[src/rtl/cpu_cs_pkg.sv]
// -----------------------------------------------------------------------------
// cpu_cs_pkg
//   Shared definitions for the writable control store readback slice:
//   section/address geometry, the readback sequencer state type and the
//   sizing rule for the access-cycle counter.
// -----------------------------------------------------------------------------
package cpu_cs_pkg;

    localparam int CS_SEC_W   = 16;  // width of one control-store section
    localparam int CS_NSEC    = 4;   // sections per microword
    localparam int CS_SEL_W   = 2;   // section index width
    localparam int CS_ADDR_W  = 12;  // control-store address width
    localparam int CS_ACC_CYC = 2;   // default enable-to-sample cycles

    // Counter wide enough to hold 0..accCyc.
    function automatic int accCntW(input int accCyc);
        return $clog2(accCyc + 1);
    endfunction

    localparam int CS_ACC_CNT_W = $clog2(CS_ACC_CYC + 1);

    typedef enum logic [1:0] {
        IDLE    = 2'd0,
        SETUP   = 2'd1,
        ACCESS  = 2'd2,
        PRESENT = 2'd3
    } cs_rb_state_t;

endpackage

[src/rtl/cpu_cs_readback_sec_dec.sv]
// -----------------------------------------------------------------------------
// cs_rb_sec_dec
//   2-to-4 active-low decoder with enable (74139 equivalent). Drives the
//   control-store section read enables: at most one output low, all high
//   while disabled.
// Ports
//   en   in  1  decoder enable (active high)
//   sel  in  2  section index
//   yN   out 4  active-low decoded outputs
// -----------------------------------------------------------------------------
module cs_rb_sec_dec
    import cpu_cs_pkg::*;
(
    input  logic                en,
    input  logic [CS_SEL_W-1:0] sel,
    output logic [CS_NSEC-1:0]  yN
);

    always_comb begin
        yN = '1;
        if (en) begin
            yN[sel] = 1'b0;
        end
    end

endmodule

[src/rtl/cpu_cs_readback.sv]
// -----------------------------------------------------------------------------
// cpu_cs_readback
//   Read-side sequencer for the writable control store. Fetches a microword
//   section by section (one active-low read enable at a time) and returns each
//   section over a valid/ready handshake for microcode verify and debug dump.
//
//   Sequence: IDLE -> SETUP (address setup, enables high) -> ACCESS (enable
//   low for ACC_CYC cycles, data sampled on the last one) -> PRESENT (hold
//   until accepted) -> SETUP for the next burst section, or IDLE.
//
// Ports
//   sysclk      in   1       system clock
//   sys_rst_n   in   1       asynchronous active-low reset
//   rd_req      in   1       start a readback (sampled in IDLE only)
//   rd_burst    in   1       1: all sections 0..3; 0: only rd_sel
//   rd_sel      in   2       section index for single reads
//   rd_addr     in   ADDR_W  microword address, captured with rd_req
//   busy        out  1       sequencer not idle
//   cs_addr     out  ADDR_W  registered control-store address
//   ER_n        out  NSEC    active-low section read enables
//   cs_data     in   SEC_W   control-store section data
//   dout        out  SEC_W   returned section
//   dout_sec    out  2       index of the section in dout
//   dout_valid  out  1       dout valid, held until dout_ready
//   dout_ready  in   1       consumer accepts dout
//   dout_last   out  1       final section of this request
//   cs_par      in   1       section parity bit     (CS_RB_PARITY_EN only)
//   par_err     out  1       sticky parity error    (CS_RB_PARITY_EN only)
//
// Build option
//   CS_RB_PARITY_EN : adds odd-parity checking of each sampled section.
// -----------------------------------------------------------------------------
module cpu_cs_readback
    import cpu_cs_pkg::*;
#(
    parameter int SEC_W   = CS_SEC_W,
    parameter int NSEC    = CS_NSEC,
    parameter int ADDR_W  = CS_ADDR_W,
    parameter int ACC_CYC = CS_ACC_CYC
)(
    input  logic              sysclk,
    input  logic              sys_rst_n,
    input  logic              rd_req,
    input  logic              rd_burst,
    input  logic [1:0]        rd_sel,
    input  logic [ADDR_W-1:0] rd_addr,
    output logic              busy,
    output logic [ADDR_W-1:0] cs_addr,
    output logic [NSEC-1:0]   ER_n,
    input  logic [SEC_W-1:0]  cs_data,
    output logic [SEC_W-1:0]  dout,
    output logic [1:0]        dout_sec,
    output logic              dout_valid,
    input  logic              dout_ready,
    output logic              dout_last
`ifdef CS_RB_PARITY_EN
    ,
    input  logic              cs_par,
    output logic              par_err
`endif
);

    localparam int CNT_W = accCntW(ACC_CYC);

    cs_rb_state_t     state;
    cs_rb_state_t     stateNext;
    logic [1:0]       sec;
    logic             burstMode;
    logic [CNT_W-1:0] accCnt;

    logic accept;
    logic accLast;
    logic xfer;
    logic isLast;

    assign accept  = (state == IDLE) && rd_req;
    assign accLast = (state == ACCESS) && (accCnt == CNT_W'(ACC_CYC - 1));
    assign xfer    = (state == PRESENT) && dout_valid && dout_ready;
    assign isLast  = !burstMode || (sec == 2'd3);

    // Combinational from state so reset forces busy low without a clock.
    assign busy = (state != IDLE);

    // Enables are decoded straight from state: an async reset parks the
    // state in IDLE and the enables release immediately.
    cs_rb_sec_dec uSecDec (
        .en  (state == ACCESS),
        .sel (sec),
        .yN  (ER_n)
    );

    always_comb begin
        stateNext = state;
        case (state)
            IDLE:    if (rd_req)  stateNext = SETUP;
            SETUP:                stateNext = ACCESS;
            ACCESS:  if (accLast) stateNext = PRESENT;
            PRESENT: if (xfer)    stateNext = isLast ? IDLE : SETUP;
            default:              stateNext = IDLE;
        endcase
    end

    always_ff @(posedge sysclk or negedge sys_rst_n) begin
        if (!sys_rst_n) begin
            state      <= IDLE;
            cs_addr    <= '0;
            sec        <= '0;
            burstMode  <= 1'b0;
            accCnt     <= '0;
            dout       <= '0;
            dout_sec   <= '0;
            dout_valid <= 1'b0;
            dout_last  <= 1'b0;
        end else begin
            state <= stateNext;

            // Request inputs are captured once; nothing is re-sampled mid-request.
            if (accept) begin
                cs_addr   <= rd_addr;
                burstMode <= rd_burst;
                sec       <= rd_burst ? 2'd0 : rd_sel;
            end

            if (state == SETUP) begin
                accCnt <= '0;
            end else if ((state == ACCESS) && !accLast) begin
                accCnt <= accCnt + 1'b1;
            end

            if (accLast) begin
                dout       <= cs_data;
                dout_sec   <= sec;
                dout_valid <= 1'b1;
                dout_last  <= isLast;
            end

            if (xfer) begin
                dout_valid <= 1'b0;
                dout_last  <= 1'b0;
                if (!isLast) begin
                    sec <= sec + 2'd1;
                end
            end
        end
    end

`ifdef CS_RB_PARITY_EN
    // Odd parity: cs_data and cs_par together must hold an odd number of ones.
    always_ff @(posedge sysclk or negedge sys_rst_n) begin
        if (!sys_rst_n) begin
            par_err <= 1'b0;
        end else if (accept) begin
            par_err <= 1'b0;
        end else if (accLast && !(^{cs_data, cs_par})) begin
            par_err <= 1'b1;
        end
    end
`endif

endmodule

[config.mk]
export PLATFORM = ihp-sg13g2
export DESIGN_NAME = cpu_cs_readback
export DESIGN_NICKNAME = d
export VERILOG_FILES = /design/src/rtl/cpu_cs_pkg.sv /design/src/rtl/cpu_cs_readback_sec_dec.sv /design/src/rtl/cpu_cs_readback.sv
export SDC_FILE = /design/constraint.sdc
export NUM_CORES = 1
export LEC_CHECK = 0
export ABC_AREA = 1
export BUFFER_PORTS_ARGS = -buffer_cell sg13g2_buf_2
export CAP_MARGIN = 40
export CORE_MARGIN = 22
export CORE_UTILIZATION = 49
export CTS_BUF_LIST = sg13g2_buf_16
export CTS_CLUSTER_SIZE = 4
export DETAILED_ROUTE_END_ITERATION = 8
export PLACE_DENSITY = 0.87
export REMOVE_ABC_BUFFERS = 1
export SLEW_MARGIN = 20
export SYNTH_ARGS = -nofsm -noshare
export SYNTH_HDL_FRONTEND = slang
export SYNTH_SLANG_ARGS = --single-unit
[constraint.sdc]
create_clock -name sysclk -period 1.22 [get_ports sysclk]
set_clock_uncertainty 0.1 [all_clocks]
set_input_delay 0 -clock sysclk [delete_from_list [all_inputs] [get_ports sysclk]]
set_output_delay 0 -clock sysclk [all_outputs]
set_load 0.05 [all_outputs]
-- Yosys cells after proc, flatten, opt, wreduce, memory -nomap -nowiden
Index checks and enable logic that the tools add are counted.
- output and inout bits: 37
- flip-flop bits (word level): 39
- word-level logic and storage cells: 54
- input bits: 35
- reduce and logical (&&, ||, !) cells: 14
- bitwise logic cells: 1
- mux-type cells: 18
- $add $sub $neg: 2
- $lt $le $gt $ge: 2
- eq/ne operators: 8
- operators with widths (operator ; number):
    $mux W2 ; 9
    $pmux W2 S4 ; 1
    $eq A2 B2 Y1 const B ; 3
    $logic_and A1 B1 Y1 ; 6
    $mux W1 ; 6
    $ne A2 B2 Y1 const B ; 3
    $reduce_bool A2 Y1 ; 3
    $add A2 B1 Y2 const B ; 2
    $eq A2 B1 Y1 const B ; 2
    $mux W4 ; 1
    $not A4 Y4 ; 1
    $lt A2 B3 Y1 const B ; 1
    $reduce_and A3 Y1 ; 1
    $demux W1 S2 ; 1
    $ge A2 B1 Y1 const B ; 1
    $logic_not A1 Y1 ; 2
    $logic_not A2 Y1 ; 1
    $logic_or A1 B1 Y1 ; 1

-- Logic depth before layout (Yosys ltp)
Gate-level depths: netlist of the first run.
- depth after elaboration: 6
- mapped depth: 6
- mapped depth without buffers: 6

-- By module
Synthesis of the first run repeated with hierarchy kept, for this count alone.
- cell total of the unflattened synthesis: 126
- area total of the unflattened synthesis: 2939.3 um^2
- modules (own cells, without submodules) (module ; area each (um^2) ; instances ; sequential area each (um^2) ; cells an instance):
    cpu_cs_readback ; 2875.8 ; 1 ; 1910.6 ; 119
    cs_rb_sec_dec ; 63.5 ; 1 ; 0.0 ; 7

-- Worst setup path after synthesis of the first run
OpenSTA, ideal clock, no wires.
- kind: flip-flop to flip-flop
- from: reg dout_valid
- to: reg sec[0]
- clock period less this slack: 0.946 ns
- stages on the path, launching flop included: 7
- path slack: 0.274 ns
- required time: 1.000 ns
- data arrival time: 0.726 ns
- library setup time: 0.120 ns
- buffers on the path: 0
- path through: dfrbpq_1 -> nand2_1 -> nor2_2 -> nand2_1 -> nand2_1 -> nor2_1 -> nor2b_1
- cells in the longest elaborated chain, start to end: 3
- ends and longest elaborated chain (what ; line ; RTL):
    start: declaration ; cpu_cs_readback.sv:53 ; output logic dout_valid,
    start signal: assignment ; cpu_cs_readback.sv:112 ; dout_valid <= 1'b0;
    start signal: assignment ; cpu_cs_readback.sv:133 ; dout_valid <= 1'b1;
    start signal: assignment ; cpu_cs_readback.sv:138 ; dout_valid <= 1'b0;
    $logic_and A1 B1 Y1 (2 in a row) ; cpu_cs_readback.sv:78 ; assign xfer = (state == PRESENT) && dout_valid && dout_ready;
    $mux W2 ; cpu_cs_readback.sv:137 ; if (xfer) begin
    end signal: assignment ; cpu_cs_readback.sv:121 ; sec <= rd_burst ? 2'd0 : rd_sel;
    end signal: assignment ; cpu_cs_readback.sv:141 ; sec <= sec + 2'd1;
    end: declaration ; cpu_cs_readback.sv:67 ; logic [1:0] sec;
Every way passes these cells.
A chain may end at the register's enable or synchronous reset.

-- Final worst setup path of the first run
- from: reg state[1]
- to: reg dout[9]
- cells in the longest elaborated chain, start to end: 2
- ends and longest elaborated chain (what ; line ; RTL):
    start: declaration ; cpu_cs_readback.sv:65 ; cs_rb_state_t state;
    start signal: assignment ; cpu_cs_readback.sv:115 ; state <= stateNext;
    $eq A2 B2 Y1 ; cpu_cs_readback.sv:77 ; assign accLast = (state == ACCESS) && (accCnt == CNT_W'(ACC_CYC - 1));
    $logic_and A1 B1 Y1 ; cpu_cs_readback.sv:77 ;
    end signal: assignment ; cpu_cs_readback.sv:131 ; dout <= cs_data;
    end: declaration ; cpu_cs_readback.sv:51 ; output logic [SEC_W-1:0] dout,
Every way passes these cells.

==> impl_metrics.json, run 1 <==
{
  "outcome": "completed",
  "r2r_slack_ns": 0.15,
  "antenna_found_initial": 0,
  "grt_max_degree": 9,
  "power_report.internal_total_mw": 4.30,
  "chip_width_um": 122,
  "rsz0062_at_grt": "false",
  "worst-slew-pin-transition_ns": 0.228,
  "nNetsFinal": 292,
  "fmaxAchievable_ghz": 0.933,
  "setup.worst_path.end_class": "flip-flop",
  "grt_pass1_vias": 1426,
  "routed_wl_mm": 7.08,
  "finalPower_mw": 6.23,
  "max_cap_violations": 0,
  "net-switching-power_mw": 1.94,
  "grt_pass1_wl_mm": 10.3,
  "number_of_antenna_diodes": 0,
  "critPathLaunchType": "flip-flop",
  "initial_drc_count": 52,
  "wl_per_cell_um": 27.7,
  "yosysWarnings": 1,
  "dp_hpwl_mm": 5.03,
  "cts_num_sinks": 39,
  "post_synth_num_cell_types": 16,
  "sequentialPowerShare_pct": 43.7,
  "port_buffers": 71,
  "switching_share_pct": 31.1,
  "floorplan.initialDensity_pct": 50.8,
  "timing_hold_violations_final": 0,
  "holdCritPathClass": "input port to flip-flop",
  "die_height_um": 122,
  "pwr-share-clk_pct": 23.5,
  "ir_drop_mv": 9.41,
  "dieArea_mm2": 0.0148,
  "drtPass1Iterations": 4,
  "cell_type_with_the_highest_aggregate_area_in_the_netlist": "sg13g2_dfrbpq_1",
  "global_route.overflow_total": 0,
  "cts.path.max_buffers": 2,
  "design.core.area_mm2": 0.00584,
  "num_tap_cells": 0,
  "slew_headroom_pct": 90.9,
  "antenna_left": 0,
  "cts.root.buffer_cell": "sg13g2_buf_16",
  "dominantRegCellSynth": "sg13g2_dfrbpq_1",
  "synth_area_leaders": "sg13g2_dfrbpq_1 64%, sg13g2_mux2_1 17%, sg13g2_nand2_1 3.9%",
  "share_comb_of_total_power_pct": 32.8,
  "via_count": 1355,
  "fin_tns_setup_ns": 0,
  "postSynthRegisterBits": 39,
  "cts.htree.levels": 3,
  "power-per-cell-area_mw_per_mm2": 1350,
  "worst_path_dominant_cell_family": "buffers and inverters",
  "cts_buffer_count": 9,
  "critPathMaxStageDelay_ns": 0.22,
  "worstSetupPathType": "flip-flop to flip-flop",
  "syn_area_mm2": 0.00297,
  "timing.critical_path.arrival_ns": 1.01,
  "worstPathBufferInverterCount": 2,
  "boundaryPins": 72,
  "finalCritPeriodShare_pct": 87.9,
  "synthCells": 133,
  "gp_routability_congestion": 0.562,
  "route.detailed.drc": 0,
  "syn-mean-instance-area_um2": 22.3,
  "timing_max_transition_violations_final": 0,
  "required_time_at_the_worst_slack_endpoint_ns": 1.16,
  "area_share_of_the_largest_cell_type_after_synthesis_pct": 64.4,
  "crit_fanout": 8,
  "fillcell_total": 199,
  "finalWorstPathRequiredPeriod_ns": 1.07,
  "synth-seq-area-share_pct": 64.4,
  "final_core_utilization_pct": 78.8,
  "fanout_violations": 0,
  "crit_path_cell_trace": "inv_1, nor2_2, nand2_2, buf_1, mux2_1",
  "insertion_delay_ns": 0.16,
  "cts.clk_slew.worst_paths_ns": 0.02,
  "grt_usage_pct": 6.94,
  "synth.cells.most_frequent": "39 x sg13g2_dfrbpq_1, 28 x sg13g2_mux2_1, 16 x sg13g2_nand2_1",
  "setup_violations": 0,
  "placement_rows": 20,
  "post_drt_via_cell_ratio": 5.29,
  "fraction_of_final_layout_cells_sized_beyond_drive_strength_1_pct": 34.4,
  "cts_tree": "done",
  "synth_most_common_cell": "sg13g2_dfrbpq_1",
  "syn2layout_area_growth_pct": 55.1,
  "static-leakage-power_nw": 130,
  "cts_setup_buffers": 0,
  "critPathSlowestCell": "sg13g2_dfrbpq_1"
}
placed cells by master (no fill, tap or decap), types with 4 or more instances in the layout:
cell type / Yosys / final
sg13g2_buf_2: 0 / 73
sg13g2_inv_1: 9 / 10
sg13g2_nand3_1: 5 / 5
sg13g2_nand2_1: 16 / 16
sg13g2_dlygate4sd3_1: 0 / 33
sg13g2_a21oi_1: 4 / 4
sg13g2_buf_16: 0 / 9
sg13g2_dfrbpq_1: 39 / 39
sg13g2_o21ai_1: 4 / 4
sg13g2_mux2_1: 28 / 28
sg13g2_nor2_1: 11 / 11
sg13g2_buf_1: 0 / 10
cells by family (layout without fill, tap and decap cells):
kind of cell / count (synthesis) / in the layout / synth area share [%]
AO/OA/AOI/OAI: 8 / 8 / 2.44
buffers and inverters: 13 / 136 / 3.67
flip-flops: 39 / 39 / 64.4
multiplexers: 28 / 28 / 17.1
AND/OR/NAND/NOR: 45 / 45 / 12.4
power by group through the flow:
stage / Clock [mW] / Sequential [mW] / Combinational (mW)
finish: 1.47 / 2.73 / 2.04
global route: 1.54 / 2.77 / 2.15
CTS: 1.48 / 2.72 / 2.04
detailed placement: 0 / 2.73 / 1.97
global placement: 0 / 2.71 / 1.93
floorplan: 0 / 3.46 / 0.602
flip-flops by register name (all words and copies together) (netlist names):
name,count
dout_last,1
dout_sec,2
dout,16
state,2
sec,2
cs_addr,12
burstMode,1
accCnt,2
dout_valid,1
timing repair:
item,CTS,global route
hold endpoints to repair,32,0
hold buffers,33,0
resized for setup,0,0
final cells by class:
| cell class | count | area, um2 | area share [%] |
|---|---|---|---|
| Sequential cell | 39 | 1910 | 41.5 |
| Timing Repair Buffer | 116 | 1270 | 27.7 |
| Multi-Input combinational cell | 81 | 949 | 20.6 |
| Clock buffer | 9 | 408 | 8.87 |
| Inverter | 10 | 56.2 | 1.22 |
| Clock inverter | 1 | 5.44 | 0.118 |
path summary, 6_finish.rpt:
path	startpoint	endpoint	cells after the start
setup / recovery	state[1]	dout[9]	5
hold / removal	dout_ready	state[0]	4
setup reg to reg	state[1]	dout[9]	5
hold reg to reg	dout_last	dout_last	2
max in group asynchronous	sys_rst_n	dout[0]	4
min in group asynchronous	sys_rst_n	state[0]	2
worst register-to-register path, stage delays in order, from the launching register on:
cell,delay (ns)
sg13g2_dfrbpq_1,0.22
sg13g2_inv_1,0.06
sg13g2_nor2_2,0.11
sg13g2_nand2_2,0.08
sg13g2_buf_1,0.19
sg13g2_mux2_1,0.19
through the flow:
step,hold WS [ns],instances,setup WS (ns),instance area [um2]
floorplan,-0.00299,130,0.178,2920
global placement,0.0914,213,0.196,3650
detailed placement,0.0929,213,0.179,3650
CTS,0.00299,256,0.171,4600
global route,0.0208,256,0.0979,4600
finish,0.0173,256,0.148,4600
per-layer routing:
metal	track usage [%]	vias to the layer above	routed length, um
Metal3	11.0	20	3270
Metal1	-	723	-
Metal2	17.6	612	3730
Metal4	0	0	78
Metal5	0	-	0
Note: power is estimated with default switching activity, not from simulation.
==> run 2, diff against run 1 <==
- CORE_UTILIZATION: 49 -> 48
- PLACE_DENSITY: 0.87 -> 0.86
- SYNTH_HIERARCHICAL: not set -> 1
==> run 2 against run 1 <==
  * Sequential cell count stayed put
  * Largest power group unchanged
  * Area after synthesis shrank 0.98%
  * First-iteration DRC count increased by 17%
  * Die area grew 0.70%
  * Clock power hardly changed
  * Sequential share of layout area grew 0.15 points
  * Via count is 4.1% lower
  * Hold slack got worse by 0.0063 ns
  * Synthesized cell count down 5.3%
==> impl_metrics.json, run 2 <==
{
  "post_synth_num_cell_types": 17,
  "global_route.overflow_total": 0,
  "syn_area_mm2": 0.00294,
  "boundaryPins": 72,
  "stdcell_count": 249,
  "fmaxAchievable_ghz": 0.980,
  "dieArea_mm2": 0.0149,
  "via_count": 1300,
  "post_drt_via_cell_ratio": 5.22,
  "num_tap_cells": 0,
  "nNetsFinal": 285,
  "finalPower_mw": 6.48,
  "initial_drc_count": 61,
  "cts_num_sinks": 39,
  "holdCritPathClass": "input port to flip-flop",
  "grt_usage_pct": 6.91,
  "synth.mux.area_fraction_pct": 18.5,
  "route.detailed.drc": 0,
  "design.core.area_mm2": 0.00588,
  "slew_headroom_pct": 91.0,
  "synthXorXnorAreaFrac_pct": 0,
  "static-leakage-power_nw": 134,
  "post_place_setup_slack_ns": 0.171,
  "worstSetupPathType": "flip-flop to flip-flop",
  "placement_rows": 20,
  "cts.htree.levels": 3,
  "synthCells": 126,
  "registers.top_by_ff_count": "dout",
  "rsz0062_at_grt": "false",
  "synth_comb_area_leader": "multiplexers",
  "fanout_violations": 0,
  "finalWorstPathRequiredPeriod_ns": 1.02,
  "required_time_at_the_worst_slack_endpoint_ns": 1.16,
  "outcome": "completed",
  "floorplan.initialDensity_pct": 50.0,
  "area_share_of_the_largest_cell_type_after_synthesis_pct": 65.0,
  "setup.worst_path.end_class": "flip-flop",
  "power-per-cell-area_mw_per_mm2": 1410,
  "cell_type_with_the_highest_aggregate_area_in_the_netlist": "sg13g2_dfrbpq_1",
  "timing_max_transition_violations_final": 0,
  "cts_setup_buffers": 0,
  "syn2layout_area_growth_pct": 56.0,
  "grt_max_degree": 9,
  "port_buffers": 71,
  "yosysWarnings": 4,
  "ir_drop_mv": 11.0,
  "chip_width_um": 122,
  "grt_pass1_wl_mm": 10.6,
  "cts.clk_slew.worst_paths_ns": 0.02,
  "antenna_found_initial": 0,
  "dp_hpwl_mm": 4.85,
  "drtPass1Iterations": 4,
  "routed_wl_mm": 7.05,
  "synth-compound-area-share_pct": 1.85,
  "die_height_um": 122,
  "number_of_antenna_diodes": 0,
  "dp.cells": 206,
  "cts_buffer_count": 9,
  "synth.cells.most_frequent": "39 x sg13g2_dfrbpq_1, 30 x sg13g2_mux2_1, 13 x sg13g2_nand2_1",
  "gp_routability_congestion": 0.568,
  "synth_area_leaders": "sg13g2_dfrbpq_1 65%, sg13g2_mux2_1 19%, sg13g2_nand2_1 3.2%",
  "fraction_of_final_layout_cells_sized_beyond_drive_strength_1_pct": 36.1,
  "layout_common_cells": "72 x sg13g2_buf_2, 39 x sg13g2_dfrbpq_1, 33 x sg13g2_dlygate4sd3_1, 30 x sg13g2_mux2_1, 13 x sg13g2_nand2_1",
  "wl_per_cell_um": 28.3,
  "layout_commonest_cell": "sg13g2_buf_2",
  "cts.path.max_buffers": 2,
  "insertion_delay_ns": 0.16,
  "synth_most_common_cell": "sg13g2_dfrbpq_1",
  "antenna_left": 0,
  "worst-slew-pin-transition_ns": 0.227,
  "crit_fanout": 8,
  "timing.critical_path.arrival_ns": 0.96,
  "grt_pass1_vias": 1453,
  "reg.largest.list": "dout (16), cs_addr (12)",
  "yosys.area_share.simple_pct": 11.0,
  "max_cap_violations": 0,
  "setup_violations": 0,
  "cts.root.buffer_cell": "sg13g2_buf_16",
  "finalCritPeriodShare_pct": 83.7,
  "largest_register_ff_count": 16,
  "timing_hold_violations_final": 0,
  "critPathLaunchType": "flip-flop",
  "syn-mean-instance-area_um2": 23.3,
  "cts_tree": "done",
  "dominantRegCellSynth": "sg13g2_dfrbpq_1",
  "fin_tns_setup_ns": 0,
  "synth-seq-area-share_pct": 65.0,
  "postSynthRegisterBits": 39,
  "finalWorstSetupSlack_ns": 0.199
}
run 2: cell count changes after synthesis, sizes merged:
cell	before	now
nor2	14	12
nand3b	0	1
nor2b	2	1
mux2	28	30
a21oi	4	2
inv	10	9
nor3	3	1
nand3	5	6
nand2	18	16
nand2b	3	2
run 2: worst max-delay path, cell delays in order, from the launching register on:
cell and delay [ns]:
sg13g2_dfrbpq_1 0.19, sg13g2_inv_1 0.05, sg13g2_nor2_1 0.10, sg13g2_nand2_2 0.16, sg13g2_buf_4 0.15, sg13g2_mux2_1 0.14
run 2: worst paths after layout:
path | from | to | slack (ns) | cells after the start
min in group asynchronous | sys_rst_n | cs_addr[0] | 0.33 | 2
hold / removal | rd_req | cs_addr[3] | 0.01 | 3
setup / recovery | accCnt[0] | dout[14] | 0.20 | 5
hold reg to reg | accCnt[1] | accCnt[1] | 0.17 | 2
setup reg to reg | accCnt[0] | dout[14] | 0.20 | 5
max in group asynchronous | sys_rst_n | cs_addr[6] | 0.36 | 4
run 2: logic make-up after synthesis:
kind of cell	count (synthesis)
flip-flops	39
AO/OA/AOI/OAI	6
buffers and inverters	12
AND/OR/NAND/NOR	39
multiplexers	30
run 2: power breakdown:
| group | internal [mW] | switching, mW | total (mW) |
|---|---|---|---|
| combinational | 0.796 | 1.39 | 2.18 |
| clock | 1.07 | 0.403 | 1.47 |
| sequential | 2.57 | 0.249 | 2.82 |
run 2: routing by layer:
layer | vias to the layer above | part of all wire (%) | global-route usage (%) | wire length (um)
Metal5 | - | 0 | 0 | 0
Metal2 | 577 | 53 | 18.1 | 3710
Metal1 | 699 | - | - | -
Metal3 | 24 | 46 | 10.5 | 3240
Metal4 | 0 | 1.2 | 0.0658 | 87
run 2: area by class of cell:
class	count	area, um2
Sequential cell	39	1910
Fill cell	204	1290
Timing Repair Buffer	116	1290
Multi-Input combinational cell	75	924
Clock buffer	9	408
Inverter	9	52.6
Clock inverter	1	5.44
run 2: what timing repair did:
item | in CTS | in global routing
resized for setup | 0 | 0
hold endpoints to repair | 35 | 0
hold buffers | 33 | 0
setup endpoints to repair | 0 | 0
run 2: through the flow:
step                hold WS, ns  instance area [um2]  utilization, %
finish                   0.0110                 4590            78.0
global route             0.0176                 4590            78.0
CTS                     0.00608                 4590            78.0
detailed placement       0.0937                 3630            61.8
global placement         0.0919                 3630            61.8
floorplan              -0.00299                 2890               -
==> run 3, diff against run 2 <==
- ABC_AREA: 1 -> 0
- CORE_UTILIZATION: 48 -> 44
- PLACE_DENSITY: 0.86 -> 0.83
- clock period: 1.22 -> 0.9 ns (I/O delays scaled with it)
==> run 3 against run 2 <==
  * The flow now finishes with violations (negative setup slack)
  * Utilization down 0.97 points
  * First-iteration DRC count down 28%
  * Critical endpoint is now dout[10]
  * Via count is 8.5% higher
  * Maximum frequency decreased by 0.97%
==> impl_metrics.json, run 3 <==
{
  "cts.htree.levels": 3,
  "synth.cells.most_frequent": "39 x sg13g2_dfrbpq_1, 27 x sg13g2_mux2_1, 6 x sg13g2_nor2_1",
  "layout_common_cells": "70 x sg13g2_buf_2, 37 x sg13g2_dfrbpq_1, 31 x sg13g2_dlygate4sd3_1, 27 x sg13g2_mux2_1, 19 x sg13g2_buf_1",
  "floorplan.initialDensity_pct": 45.6,
  "timing_max_transition_violations_final": 0,
  "static-leakage-power_nw": 155,
  "timing_hold_violations_final": 0,
  "required_time_at_the_worst_slack_endpoint_ns": 0.83,
  "finalPower_mw": 4.51,
  "boundaryPins": 72,
  "crit_path_cell_trace": "nand3b_1, nor2_2, buf_8, buf_16, mux2_1",
  "reg.largest.list": "dout (16), cs_addr (12)",
  "fanout_violations": 0,
  "synthCells": 118,
  "grt_usage_pct": 6.87,
  "dieArea_mm2": 0.0159,
  "finalCritPeriodShare_pct": 115,
  "post_synth_num_cell_types": 21,
  "antenna_left": 0,
  "ir_drop_mv": 4.85,
  "worst-slew-pin-transition_ns": 0.208,
  "chip_width_um": 126,
  "antenna_found_initial": 0,
  "synth_area_leaders": "sg13g2_dfrbpq_1 64%, sg13g2_mux2_1 16%, sg13g2_mux2_2 2.7%",
  "crit_fanout": 8,
  "placement_rows": 21,
  "critPathMaxStageDelay_ns": 0.19,
  "worstPathBufferInverterCount": 2,
  "port_buffers": 71,
  "fraction_of_final_layout_cells_sized_beyond_drive_strength_1_pct": 43.1,
  "dominantRegCellSynth": "sg13g2_dfrbpq_1",
  "design.core.area_mm2": 0.00652,
  "route.detailed.drc": 0,
  "fmaxAchievable_ghz": 0.970,
  "fin_worst_hold_slack_ns": 0.0596,
  "critPathLaunchType": "flip-flop",
  "postSynthRegisterBits": 39,
  "layout_commonest_cell": "sg13g2_buf_2",
  "cts_num_sinks": 39,
  "synth-seq-area-share_pct": 64.3,
  "cts.root.buffer_cell": "sg13g2_buf_16",
  "power-per-cell-area_mw_per_mm2": 898,
  "post_drt_via_cell_ratio": 5.43,
  "number_of_antenna_diodes": 0,
  "finalWorstPathRequiredPeriod_ns": 1.03,
  "routed_wl_mm": 7.92,
  "cts.path.max_buffers": 2,
  "die_height_um": 126,
  "grt_pass1_wl_mm": 11.4,
  "grt_pass1_vias": 1503,
  "worst_path_dominant_cell_family": "simple AND/OR/NAND/NOR gates",
  "synth_most_common_cell": "sg13g2_dfrbpq_1",
  "insertion_delay_ns": 0.16,
  "slew_headroom_pct": 91.7,
  "largest_register_ff_count": 16,
  "cts_tree": "done",
  "setup_violations": 40,
  "nNetsFinal": 296,
  "cts_buffer_count": 9,
  "outcome": "finished, violations left",
  "max_cap_violations": 0,
  "grt_max_degree": 9,
  "critPathSlowestCell": "sg13g2_dfrbpq_2",
  "worstSetupPathType": "flip-flop to flip-flop",
  "global_route.overflow_total": 0,
  "cts.clk_slew.worst_paths_ns": 0.02,
  "syn2layout_area_growth_pct": 69.0,
  "via_count": 1411,
  "rsz0062_at_grt": "true",
  "initial_drc_count": 44,
  "dp_hpwl_mm": 5.04,
  "gp_routability_congestion": 0.563,
  "drtPass1Iterations": 4,
  "cell_type_with_the_highest_aggregate_area_in_the_netlist": "sg13g2_dfrbpq_1",
  "registers.top_by_ff_count": "dout",
  "syn_area_mm2": 0.00297,
  "fin_tns_setup_ns": -2.78,
  "syn-mean-instance-area_um2": 25.2,
  "yosysWarnings": 4,
  "wl_per_cell_um": 30.5,
  "area_share_of_the_largest_cell_type_after_synthesis_pct": 64.3,
  "setup.worst_path.end_class": "flip-flop",
  "finalWorstSetupSlack_ns": -0.131,
  "timing.critical_path.arrival_ns": 0.96,
  "failing_checks": "negative setup slack",
  "holdCritPathClass": "input port to flip-flop",
  "num_tap_cells": 0
}
[run 3: cell count changes after synthesis, sizes merged]
cell	delta
nand3b	+3
and4	+1
mux2	+1
or2	+1
and2	+2
a221oi	+1
nor2b	+4
o21ai	-1
inv	-4
a21oi	+2
nand2	-13
nand3	-3
nand2b	+2
nor2	-4
[run 3: logic make-up after synthesis]
family          share of synthesized area [%]
compound gates                           2.63
flops                                    64.3
buf+inv                                  3.30
mux                                      19.2
simple gates                             10.6
[run 3: routing by layer]
metal,GRT usage (%),vias to the layer above,wire length (um),share of wire (%)
Metal1,-,729,-,-
Metal2,19.8,648,4850,61
Metal3,9.09,34,2920,37
Metal4,0,0,151,1.9
Metal5,0,-,0,0
[run 3: cell type report]
type	instances	area, um2
inverters	5	27.2
flip-flops and latches	39	1910
multi-input cells	71	985
clock inverters	1	5.44
fillers	234	1500
clock buffers	9	408
repair buffers	135	1680
[run 3: worst register-to-register path, stage by stage, from the launching register on]
cell and delay (ns):
sg13g2_dfrbpq_2 0.19, sg13g2_nand3b_1 0.15, sg13g2_nor2_2 0.10, sg13g2_buf_8 0.11, sg13g2_buf_16 0.08, sg13g2_mux2_1 0.17
[run 3: repair_timing]
| action | CTS | global route |
|---|---|---|
| setup buffers | 7 | 2 |
| pin swaps | 8 | 6 |
| gates resized for setup | 19 | 11 |
| hold endpoints to repair | 32 | 0 |
| endpoints found under the setup margin | 39 | 42 |
| hold buffers | 31 | 0 |
[run 3: final timing paths]
| check | slack (ns) | endpoint | startpoint | cells past startpoint |
|---|---|---|---|---|
| worst min-delay path | 0.06 | burstMode | rd_req | 3 |
| worst max register to register | -0.13 | dout[10] | state[0] | 5 |
| worst max-delay path | -0.13 | dout[10] | state[0] | 5 |
| max in group asynchronous | 0.09 | dout[10] | sys_rst_n | 3 |
| worst min register to register | 0.21 | cs_addr[6] | cs_addr[6] | 1 |
| min in group asynchronous | 0.33 | dout[8] | sys_rst_n | 2 |
[run 3: through the flow]
step	worst slack [ns]	utilization (%)	cells	cell area, um2
after floorplan	-0.264	-	115	2900
after global placement	-0.0434	58.1	212	3790
after detailed placement	-0.0851	58.1	212	3790
after CTS	-0.0987	74.6	260	4860
after global routing	-0.169	77.1	260	5020
final	-0.131	77.1	260	5020
[run 3: power breakdown]
group | total (mW) | switching (mW) | internal (mW)
sequential | 2.33 | 0 | 2.33
combinational | 0.166 | 0.0515 | 0.115
clock | 2.01 | 0.561 | 1.45
total | 4.51 | 0.613 | 3.90
